File: config.mk
export PLATFORM = ihp-sg13g2
export DESIGN_NAME = gfx_reg_writer
export DESIGN_NICKNAME = d
export VERILOG_FILES = /design/src/rtl/gfx_reg_writer.sv
export SDC_FILE = /design/constraint.sdc
export NUM_CORES = 1
export LEC_CHECK = 0
export BUFFER_PORTS_ARGS = -buffer_cell sg13g2_buf_4
export CAP_MARGIN = 20
export CORE_ASPECT_RATIO = 1.4
export CORE_MARGIN = 35
export CORE_UTILIZATION = 25
export CTS_BUF_LIST = sg13g2_buf_4 sg13g2_buf_8
export CTS_CLUSTER_SIZE = 6
export DETAILED_ROUTE_END_ITERATION = 8
export HOLD_SLACK_MARGIN = 0.12
export MAX_ROUTING_LAYER = Metal4
export PLACE_DENSITY = 0.49
export SETUP_SLACK_MARGIN = 0.4
export SLEW_MARGIN = 30
export SYNTH_ARGS = -nofsm -noshare
export SYNTH_HDL_FRONTEND = slang
export SYNTH_SLANG_ARGS = --single-unit
File: constraint.sdc
create_clock -name clk -period 3.02 [get_ports clk]
set_input_delay 0.151 -clock clk [delete_from_list [all_inputs] [get_ports clk]]
set_output_delay 0.151 -clock clk [all_outputs]
set_load 0.01 [all_outputs]
File: src/rtl/gfx_reg_writer.sv
// Queued register-write engine: a FIFO of {addr,data} drained through a SETUP/STROBE/RECOVER chipselect sequence.
// Optional macro GFX_VSYNC_GATE_EN restricts write launches to vertical blanking.
module gfx_reg_writer #(
  parameter int DEPTH       = 8,
  parameter int HOLD_CYCLES = 2
) (
  input  logic        clk,
  input  logic        rst,
  input  logic        wr_valid,
  input  logic [3:0]  wr_addr,
  input  logic [15:0] wr_data,
  output logic        wr_ready,
  input  logic        vblank,
  output logic        chipselect,
  output logic [3:0]  data_address,
  output logic [15:0] databus,
  output logic        busy,
  output logic [6:0]  level
);

  localparam int AW = (DEPTH > 1) ? $clog2(DEPTH) : 1;

  localparam logic [1:0] IDLE    = 2'd0;
  localparam logic [1:0] SETUP   = 2'd1;
  localparam logic [1:0] STROBE  = 2'd2;
  localparam logic [1:0] RECOVER = 2'd3;

  logic [19:0]   mem [DEPTH];
  logic [AW-1:0] wptr;
  logic [AW-1:0] rptr;
  logic [1:0]    state;
  logic [1:0]    state_nx;
  logic [3:0]    cnt;
  logic [3:0]    cnt_nx;
  logic          cs_nx;
  logic [3:0]    addr_nx;
  logic [15:0]   data_nx;
  logic [6:0]    level_nx;
  logic          ready_nx;
  logic          busy_nx;
  logic          empty;
  logic          launch;
  logic          push;
  logic          pop;

`ifdef GFX_VSYNC_GATE_EN
  assign launch = vblank;
`else
  logic unused_vblank;
  assign unused_vblank = vblank;
  assign launch        = 1'b1;
`endif

  assign empty = (level == 7'd0);
  assign push  = wr_valid & wr_ready;
  // Pops only happen where a new write may start: from IDLE or straight out of RECOVER.
  assign pop   = ((state == IDLE) || (state == RECOVER)) && !empty && launch;

  // Next-state, strobe and output-register computation.
  always_comb begin
    state_nx = state;
    cnt_nx   = cnt;
    cs_nx    = chipselect;
    addr_nx  = data_address;
    data_nx  = databus;
    case (state)
      IDLE, RECOVER: begin
        cs_nx  = 1'b0;
        cnt_nx = 4'd0;
        if (pop) begin
          state_nx = SETUP;
          addr_nx  = mem[rptr][19:16];
          data_nx  = mem[rptr][15:0];
        end else begin
          state_nx = IDLE;
        end
      end
      SETUP: begin
        state_nx = STROBE;
        cs_nx    = 1'b1;
        cnt_nx   = 4'd1;
      end
      STROBE: begin
        if (cnt == 4'(HOLD_CYCLES)) begin
          state_nx = RECOVER;
          cs_nx    = 1'b0;
          cnt_nx   = 4'd0;
        end else begin
          cnt_nx   = cnt + 4'd1;
        end
      end
      default: begin
        state_nx = IDLE;
        cs_nx    = 1'b0;
        cnt_nx   = 4'd0;
      end
    endcase
  end

  // Occupancy, ready and busy follow the same edge as the push/pop.
  always_comb begin
    level_nx = level;
    case ({push, pop})
      2'b10:   level_nx = level + 7'd1;
      2'b01:   level_nx = level - 7'd1;
      default: level_nx = level;
    endcase
    ready_nx = (level_nx != 7'(DEPTH));
    busy_nx  = (state_nx != IDLE) || (level_nx != 7'd0);
  end

  // FIFO storage; contents are don't-care until written so no reset is needed.
  always_ff @(posedge clk) begin
    if (push) begin
      mem[wptr] <= {wr_addr, wr_data};
    end
  end

  // Control and output registers; reset drops chipselect asynchronously and discards the queue.
  always_ff @(posedge clk or negedge rst) begin
    if (!rst) begin
      state        <= IDLE;
      cnt          <= 4'd0;
      chipselect   <= 1'b0;
      data_address <= 4'd0;
      databus      <= 16'd0;
      level        <= 7'd0;
      wr_ready     <= 1'b1;
      busy         <= 1'b0;
      wptr         <= '0;
      rptr         <= '0;
    end else begin
      state        <= state_nx;
      cnt          <= cnt_nx;
      chipselect   <= cs_nx;
      data_address <= addr_nx;
      databus      <= data_nx;
      level        <= level_nx;
      wr_ready     <= ready_nx;
      busy         <= busy_nx;
      if (push) begin
        wptr <= wptr + AW'(1);
      end
      if (pop) begin
        rptr <= rptr + AW'(1);
      end
    end
  end

endmodule
[After elaboration in Yosys (flattened, before gate mapping)]
Memory sizes are Yosys's and may differ from the RTL's. A register that Yosys moved wholly into a read port is not among the register bits.
Cells that the tools add are included.
Storage, ports and cells
  register bits after elaboration: 22
  memory bits (writable): 160
  input bits: 24
  output and inout bits: 30
  memories kept: 1
Memory list
  mem: depth 8, width 20, rd ports 1, clocked after Yosys merged registers in 1, wr ports 1, line 28  | logic [19:0] mem [DEPTH];
Cells by class
  add/subtract/negate cells: 5
  equal/unequal tests: 8
  muxes and demuxes: 10
  bitwise gates (word level): 1
  reduce and logical (&&, ||, !) cells: 11
Operators with widths (count)
  $pmux W7 S2: 1
  $pmux W4 S3: 1
  $add A7 B1 Y7 const B: 1
  $logic_not A7 Y1: 1
  $ne A7 B4 Y1 const B: 1
  $reduce_bool A7 Y1: 1
  $sub A7 B1 Y7 const B: 1
  $add A3 B1 Y3 const B: 2
  $eq A2 B2 Y1 const B: 3
  $pmux W2 S3: 1
  $add A4 B1 Y4 const B: 1
  $eq A2 B1 Y1 const B: 2
  $eq A4 B2 Y1 const B: 1
  $mux W1: 4
  $mux W4: 1
  $pmux W1 S3: 1
  $logic_not A1 Y1: 2
  $logic_not A2 Y1: 1
  $logic_or A1 B1 Y1: 2
  $mux W2: 1
  $ne A2 B2 Y1 const B: 1
  $reduce_and A2 Y1: 1
  $reduce_bool A2 Y1: 1
  $reduce_or A2 Y1: 1
  other kinds (2): 2

[Longest topological paths before layout]
Gate-level depths: netlist (run 1).
  word-level depth: 7
  gate-level depth with buffers: 8

[Worst setup path before layout (run 1)]
OpenSTA, ideal clock, no wires.
  path type: reg-to-reg
  start point: register level[2]
  end point: register busy
  library setup time: 0.119 ns
  arrival: 1.183 ns
  data required time: 2.901 ns
  slack: 1.717 ns
  stages on the path, launching flop included: 8
  buffers on the path: 1
  period minus slack after synthesis: 1.303 ns
  cell sequence: dfrbpq_1 buf_4 nor4_2 a21oi_2 xnor2_1 a221oi_1 or4_1 or2_1
On the way
  word-level cells in the longest chain between the ends: 7
Ends and longest elaborated chain
  start: declaration: line 18  | output logic [6:0] level
  start signal: assignment: line 138  | level <= level_nx;
  parallel branches: the longest is 6 deep, another holds $sub A7 B1 Y7
  $logic_or A1 B1 Y1 *: line 109  | busy_nx = (state_nx != IDLE) || (level_nx != 7'd0);
  net busy_nx: line 40  | logic busy_nx;
  end signal: assignment: line 140  | busy <= busy_nx;
  end: declaration: line 17  | output logic busy,
Mark *: on every way through the listed nets, which the timed path passes.
A chain may end at the register's enable or synchronous reset.

[Worst setup path in the final report (run 1)]
  start point: register wr_ready
  end point: memory mem[1][12]
On the way
  word-level cells in the longest chain between the ends: 3
Ends and longest elaborated chain
  start: declaration: line 12  | output logic wr_ready,
  start signal: assignment: line 139  | wr_ready <= ready_nx;
  $and A1 B1 Y1: line 55  | assign push = wr_valid & wr_ready;
  $mux W1: line 114  | if (push) begin
  $mux W1 (implied by the code): line 115  | mem[wptr] <= {wr_addr, wr_data};
  end: declaration: line 28
Every way passes these cells.

==> qor.txt, run 1 <==
worst hold path type: flop to flop
Max VDD drop: 10.1 mV
Cell Area, Placed: 0.0184 sq mm
tapcell count: 0
router iterations before antenna repair: 4
Setup Buffers After CTS: 0
Post-synth top cells: 202 x dfrbpq_1, 160 x mux2_1, 56 x buf_1, 44 x a21oi_1, 40 x mux4_1
unrepaired setup endpoints after global routing: no
final period utilization: 60.1%
Die Footprint: 0.108 sq mm
first-pass GRT wire length: 45,600 um
IO buf count: 52
Post-DP HPWL: 21,400 um
FF+latch count, synth: 202
Metal4 wire length: 214 um
GP Congestion: 0.608
DR vias: 5,347
Slew headroom: 69.1%
Pins Over Slew Limit: 0
Leak: 3000 nW
worst skew pair latency: 280 ps
total power: 11.2 mW
Netlist Area Pre-Place: 0.0166 sq mm
pin count of the biggest net entering global routing: 9
row cnt: 80
measured slew at the worst slew-check pin: 775 ps
WS Path Type: flop to flop
synth-to-layout area growth: 19.9%
Setup WS post-layout: 1200 ps
final hold violations: 0
n_diodes: 0
Avg WL per Cell: 31.8 um
PD cells: 561 mW/mm^2
Post-Place Setup Slack: 1100 ps
WP data arrival: 1970 ps
IO Count: 54
Critical Path RT: 3180 ps
CORE AREA: 0.0659 sq mm
minimum clock period: 1820 ps
number of global-route vias before repair: 6,150
Starting Density: 25.2%
crit start category: flop
cells after synthesis: 659
gr usage total: 5.04%
H-tree depth: 3
Final TNS setup: 0 ps
Detailed Route WL: 29,600 um
drt drc: 0
Yosys warning total: 1
crit-path max FO: 8
Synth cell types: 32
status: completed
Peak Freq: 551 MHz
post-layout net count: 950
Metal3 WL: 14,600 um
fillcell total: 4,222
Antenna Nets Post-Route: 0
die width: 288 um
top cells by area, synth: dfrbpq_1 59%, mux2_1 17%, mux4_1 9.2%
Iter 0 DRT Violations: 187
CP endpoint kind: flop
clock tree buffer depth: 3
post-CTS sizing: 0
pins over their fanout limit: 0
register area share after synthesis: 59.5%
dominant synthesized flop cell: dfrbpq_1
routed length on Metal2: 14,800 um
syn avg cell area: 25.2 sq um
cts bufs inserted: 43
clock slew at the register clock pins of the worst setup and hold paths: 30 ps
Synth top area share: 59.5%
routed vias/inst: 5.74
Sink Count: 202
max_cap viols: 0
die extent in y: 375 um
final non-filler cell area: 0.0200 sq mm
CTS Hold Bufs: 21
Finish-stage setup viols: 0
most frequent cell after synthesis: dfrbpq_1
Final Skew: 7.82 ps
Synth area leader: dfrbpq_1
share of cells above drive strength 1: 11.9%
TritonCTS clock tree: built
CTS root buffer: buf_8
initial antenna violation count: 0
global route overflow: 0
registers in the layout, summed over array words and instances, names as in the netlist, 2 cells and up:
register / count
rptr: 3
mem: 160
data_address: 4
cnt: 4
databus: 16
level: 7
wptr: 3
state: 2
final cells by class:
class                      count  area, sq um  share of cell area [%]
clock buffer                  49         1160                    5.79
clock inverter                 1         7.26                  0.0364
inverter                       8         49.0                   0.245
multi-input combinational    380         6150                    30.8
sequential                   202         9900                    49.6
tie                          160         1160                    5.82
timing repair buffer         131         1530                    7.67
cell usage in the layout (no fill, tap or decap), types with 3 or more instances in the layout:
| cell | netlist | routed |
|---|---|---|
| xnor2_1 | 12 | 12 |
| nand2_1 | 9 | 9 |
| or2_1 | 5 | 5 |
| a22oi_1 | 3 | 3 |
| buf_2 | 9 | 3 |
| mux2_1 | 160 | 160 |
| buf_1 | 56 | 54 |
| tiehi | 1 | 160 |
| nor3_1 | 10 | 10 |
| nand3_1 | 7 | 7 |
| nand2b_1 | 9 | 9 |
| buf_4 | 3 | 53 |
| mux4_1 | 40 | 40 |
| inv_1 | 7 | 7 |
| nand4_1 | 7 | 7 |
| buf_8 | 0 | 49 |
| nor2b_1 | 21 | 21 |
| nor2_1 | 31 | 31 |
| dlygate4sd3_1 | 0 | 21 |
| o21ai_1 | 4 | 4 |
| a21oi_1 | 44 | 44 |
| xor2_1 | 4 | 4 |
| dfrbpq_1 | 202 | 202 |
cells by family (layout without fill, tap and decap cells):
| kind of cell | Yosys count | after routing | synth area share (%) |
|---|---|---|---|
| DFF | 202 | 202 | 59.5 |
| and+or+nand+nor | 110 | 110 | 5.91 |
| other | 1 | 160 | 0.0436 |
| buffers and inverters | 76 | 189 | 3.49 |
| muxes | 200 | 200 | 26.6 |
| xor gates and xnor gates | 16 | 16 | 1.40 |
| AOI/OAI and AO/OA | 54 | 54 | 3.07 |
power breakdown:
part,internal [mW],switching [mW]
combinational,1.93,1.31
sequential,5.50,0.507
clock,1.19,0.753
total,8.62,2.57
worst paths after layout:
| kind | start | end | slack [ps] | cells after the start |
|---|---|---|---|---|
| hold reg to reg | data_address[1]$_DFFE_PN0P_ | data_address[1]$_DFFE_PN0P_ | 300 | 2 |
| setup reg to reg | wr_ready$_DFF_PN1_ | mem[1][12]$_DFFE_PP_ | 1200 | 6 |
| min in group asynchronous | rst | wptr[1]$_DFFE_PN0P_ | 490 | 2 |
| max in group asynchronous | rst | databus[13]$_DFFE_PN0P_ | 1970 | 4 |
| setup / recovery | wr_ready$_DFF_PN1_ | mem[1][12]$_DFFE_PP_ | 1200 | 6 |
| hold / removal | data_address[1]$_DFFE_PN0P_ | data_address[1]$_DFFE_PN0P_ | 300 | 2 |
metal layers:
metal	vias to the layer above	GRT usage (%)	share of wire, %
Metal2	2395	8.36	50
Metal1	2936	-	-
Metal3	16	6.40	49
Metal4	0	0	0.72
Metal5	-	-	0
metrics by stage:
step | hold WS (ps) | utilization (%) | instances
after floorplan | 248 | - | 818
after global placement | 297 | 28.0 | 860
after CTS | 288 | 30.3 | 931
after global routing | 319 | 30.3 | 931
final | 302 | 30.3 | 931
after detailed placement | 295 | 28.0 | 860
critical path: stages (launching register included):
cell and delay [ps]:
dfrbpq_1 180, nand2b_1 220, buf_1 180, nor3_1 480, buf_2 300, buf_1 150
mux2_1 170
No activity file was read; power rests on OpenSTA's default activity.
==> run 2, diff against run 1 <==
Clock period 3.02 ns to 1.76 ns, I/O delays scaled along.
==> run 2 against run 1 <==
Net effect: non-clock buffer count up 22; cell area is 1.5% higher; setup slack lost 790 ps; count of clock-buffer cells in the layout unchanged; hold slack lost 26 ps.
==> qor.txt, run 2 (synthesis gave the netlist of run 1 again) <==
DR vias: 5,481
Finish-stage setup viols: 0
router iterations before antenna repair: 4
worst hold path type: primary input to flop
max_cap viols: 0
final non-filler cell area: 0.0203 sq mm
Critical Path RT: 1920 ps
Setup WS post-layout: 415 ps
share of cells above drive strength 1: 15.1%
number of global-route vias before repair: 6,130
Metal4 wire length: 224 um
pins over their fanout limit: 0
gr usage total: 5.08%
Setup crit end: busy$_DFF_PN0_
crit start category: flop
max reg flops: 160
Final Skew: 16.6 ps
routed length on Metal2: 15,300 um
Post-Place Setup Slack: 232 ps
WP data arrival: 1510 ps
Metal3 WL: 14,700 um
unrepaired setup endpoints after global routing: yes
WS Path Type: flop to flop
IO buf count: 52
Die Footprint: 0.108 sq mm
Pins Over Slew Limit: 0
TritonCTS clock tree: built
die extent in y: 375 um
Antenna Nets Post-Route: 0
GP Congestion: 0.605
RR Endpoint: busy$_DFF_PN0_
Slew headroom: 86.3%
crit-path max FO: 7
Detailed Route WL: 30,200 um
drt drc: 0
Avg WL per Cell: 31.7 um
CP endpoint kind: flop
PD cells: 957 mW/mm^2
Peak Freq: 744 MHz
r2r setup slk: 420 ps
routed vias/inst: 5.75
Final TNS setup: 0 ps
Starting Density: 25.2%
Critical R2R Launch: level[0]$_DFF_PN0_
post-layout net count: 972
tapcell count: 0
clock tree buffer depth: 3
first-pass GRT wire length: 45,700 um
crit path launch: level[0]$_DFF_PN0_
Post-DP HPWL: 21,900 um
minimum clock period: 1340 ps
Leak: 2980 nW
Max VDD drop: 8.17 mV
Sink Count: 202
row cnt: 80
Worst R2R Path Depth: 7
commonest cells after routing, fill and taps aside: 201 x dfrbpq_1, 160 x mux2_1, 160 x tiehi, 61 x buf_4, 49 x buf_8
n_diodes: 0
initial antenna violation count: 0
worst skew pair latency: 290 ps
Iter 0 DRT Violations: 180
measured slew at the worst slew-check pin: 343 ps
top flop regs: mem x160, databus x16, level x7
CORE AREA: 0.0659 sq mm
final core utilization: 30.7%
Largest Register: mem
Cell Area, Placed: 0.0186 sq mm
clock slew at the register clock pins of the worst setup and hold paths: 30 ps
synth-to-layout area growth: 21.7%
CTS root buffer: buf_8
pin count of the biggest net entering global routing: 9
global route overflow: 0
H-tree depth: 3
die width: 288 um
final period utilization: 76.4%
cts bufs inserted: 43
status: completed
most common cell after layout, fill and taps aside: dfrbpq_1
final hold violations: 0
IO Count: 54
-- run 2: worst min path at each step --
stage / from / cells after the start / slack, ps / to
detailed placement: chipselect$_DFFE_PN0P_ / 2 / 290 / chipselect$_DFFE_PN0P_
CTS: wr_data[8] / 2 / 10 / mem[6][8]$_DFFE_PP_
global route: wr_valid / 5 / 270 / level[1]$_DFF_PN0_
global placement: databus[8]$_DFFE_PN0P_ / 2 / 300 / databus[8]$_DFFE_PN0P_
floorplan: rst / 0 / 190 / busy$_DFF_PN0_
finish: wr_valid / 5 / 280 / level[1]$_DFF_PN0_
-- run 2: power breakdown --
group	total [mW]	switching, mW	internal [mW]
combinational	5.75	2.29	3.46
sequential	10.3	0.845	9.44
clock	3.36	1.31	2.04
total	19.4	4.45	14.9
-- run 2: layout make-up --
| class | instances | area (sq um) |
|---|---|---|
| tie cells | 160 | 1160 |
| clock inverters | 1 | 7.26 |
| inverters | 8 | 49.0 |
| clock buffers | 49 | 1160 |
| fillers | 4232 | 45600 |
| flip-flops and latches | 202 | 9900 |
| repair buffers | 153 | 1790 |
| multi-input cells | 380 | 6190 |
-- run 2: repair_timing --
item                       4_1_cts  5_1_grt
hold buffers                    20        2
setup endpoints to repair       53       75
gates resized for setup          6       16
setup buffers                    4        3
pin swaps                        2        4
hold endpoints to repair       162        9
-- run 2: through the flow --
step | hold WS, ps | std cells | total power [mW]
2_1_floorplan | 185 | 818 | 14.4
3_3_place_gp | 295 | 874 | 16.1
3_5_place_dp | 295 | 874 | 16.1
4_1_cts | 10.4 | 948 | 19.6
5_1_grt | 269 | 953 | 20.5
6_report | 276 | 953 | 19.4
-- run 2: routing by layer --
layer / part of all wire (%) / GRT usage (%) / vias up
Metal1: - / - / 2984
Metal2: 51 / 8.48 / 2451
Metal3: 49 / 6.41 / 46
Metal4: 0.74 / 0 / 0
Metal5: 0 / - / -
-- run 2: worst max-delay path, stage by stage (launching register included) --
cell and delay [ps]:
dfrbpq_1 200, buf_2 130, and4_1 210, nand4_1 160
nand3_1 100, nand4_1 100, or4_1 210, or2_1 120
==> run 3, diff against run 2 <==
Clock period 1.76 ns to 1.25 ns, I/O delays scaled along.
==> run 3 against run 2 <==
Net effect: core utilization rose by 4.2 points; register-to-register slack got worse by 510 ps; final cell count rose by 9.8%; sequential share of layout area fell by 5.8 points; maximum frequency rose by 0.20%; sequential cell count did not move; critical endpoint is now wr_ready$_DFF_PN1_; first-iteration DRC count rose by 12%; total power rose by 59%; wire length rose by 5.4%; sequential power rose by 41%; the run now ends with negative setup slack unresolved; setup slack got worse by 510 ps; highest routed layer unchanged; die area did not move.
==> qor.txt, run 3 (synthesis gave the netlist of run 1 again) <==
Largest Register: mem
router iterations before antenna repair: 4
Peak Freq: 745 MHz
clock power share: 15.3%
Finish-stage setup viols: 6
H-tree depth: 3
Antenna Nets Post-Route: 0
drt drc: 0
IO buf count: 52
sw frac: 23.0%
die width: 288 um
PD cells: 1340 mW/mm^2
CP endpoint kind: flop
CTS root buffer: buf_8
minimum clock period: 1340 ps
post-layout net count: 1,062
Final TNS setup: -207 ps
row cnt: 80
final period utilization: 107%
WP data arrival: 1500 ps
WHS: 232 ps
initial antenna violation count: 0
tapcell count: 0
TritonCTS clock tree: built
gr usage total: 5.31%
CORE AREA: 0.0659 sq mm
number of global-route vias before repair: 6,610
status: finished, violations left
GP Congestion: 0.608
Slew headroom: 90.7%
final non-filler cell area: 0.0230 sq mm
max_cap viols: 0
Int Pwr: 23.7 mW
pins over their fanout limit: 0
die extent in y: 375 um
Iter 0 DRT Violations: 202
synth-to-layout area growth: 38.4%
cts bufs inserted: 43
Detailed Route WL: 31,800 um
Setup WS post-layout: -92.2 ps
commonest cells after routing, fill and taps aside: 195 x dfrbpq_1, 160 x mux2_1, 160 x tiehi, 97 x buf_8, 55 x buf_4
DR vias: 5,807
final hold violations: 0
WS Path Type: flop to flop
Die Footprint: 0.108 sq mm
pin count of the biggest net entering global routing: 9
Leak: 2880 nW
Final Skew: 8.31 ps
r2r setup slk: -90 ps
unrepaired setup endpoints after global routing: yes
Starting Density: 25.2%
clock slew at the register clock pins of the worst setup and hold paths: 30 ps
Gate power share: 37.6%
Reg power frac: 47.1%
crit start category: flop
most common cell after layout, fill and taps aside: dfrbpq_1
Post-DP HPWL: 22,700 um
global route overflow: 0
Avg WL per Cell: 30.4 um
Max VDD drop: 21.9 mV
Pins Over Slew Limit: 0
top flop regs: mem x160, databus x16, level x7
IO Count: 54
clock tree buffer depth: 3
crit-path max FO: 2
Cell Area, Placed: 0.0194 sq mm
share of cells above drive strength 1: 27.3%
first-pass GRT wire length: 48,000 um
Sink Count: 202
violated checks: negative setup slack
worst skew pair latency: 280 ps
Post-Place Setup Slack: -69.0 ps
measured slew at the worst slew-check pin: 234 ps
Critical Path RT: 1400 ps
routed vias/inst: 5.55
max reg flops: 160
NetSw: 7.09 mW
n_diodes: 0
worst hold path type: primary input to flop
## run 3: cell count changes in the layout (fill, tap and decap cells not counted), sizes merged
cell         delta
buf            +91
dlygate4sd3     -1
inv             +3
## run 3: per-stage QoR
| stage | power (mW) | utilization (%) | instances |
|---|---|---|---|
| 3_5_place_dp | 23.4 | 29.5 | 914 |
| 4_1_cts | 30.5 | 34.3 | 1035 |
| 2_1_floorplan | 20.6 | - | 818 |
| 3_3_place_gp | 23.4 | 29.5 | 914 |
| 5_1_grt | 32.4 | 34.9 | 1046 |
| 6_report | 30.8 | 34.9 | 1046 |
## run 3: repair_timing
item,in CTS,in global routing
setup buffers,47,11
pin swaps,21,18
endpoints found under the hold margin,164,0
gates cloned,0,0
gates resized for setup,149,46
hold buffers,21,0
setup endpoints to repair,197,203
## run 3: area by class of cell
class	count	area, sq um
Clock buffer	49	1160
Clock inverter	4	23.6
Tie cell	160	1160
Sequential cell	202	9910
Fill cell	4062	42900
Multi-Input combinational cell	380	6410
Timing Repair Buffer	243	4310
Inverter	8	50.8
## run 3: critical path, cell delays in order (launching register included)
cell and delay [ps]:
dfrbpq_1 190, xnor2_1 150, buf_2 120, buf_1 80, nand4_1 130, nand3_1 90, nand4_1 110, or4_1 260
nor3_2 100
## run 3: power by group through the flow
stage | combinational (mW) | sequential (mW) | clock [mW]
finish | 11.6 | 14.5 | 4.72
global route | 12.5 | 14.8 | 5.11
CTS | 11.1 | 14.5 | 4.84
detailed placement | 8.86 | 14.6 | 0
global placement | 8.84 | 14.5 | 0
floorplan | 6.41 | 14.1 | 0
## run 3: path summary, 6_finish.rpt
path                                                    end                     from  depth (start not counted)
worst max-delay path                     wr_ready$_DFF_PN1_       state[0]$_DFF_PN0_                          8
worst min-delay path                    wptr[1]$_DFFE_PN0P_                 wr_valid                          6
worst max register to register           wr_ready$_DFF_PN1_       state[0]$_DFF_PN0_                          8
worst min register to register      databus[13]$_DFFE_PN0P_  databus[13]$_DFFE_PN0P_                          2
max in group asynchronous       data_address[2]$_DFFE_PN0P_                      rst                          4
min in group asynchronous                level[6]$_DFF_PN0_                      rst                          2
## run 3: routing by layer
metal	wire length, um	global-route usage [%]
Metal2	16600	9.00
Metal5	0	-
Metal3	14900	6.59
Metal4	331	0.0194
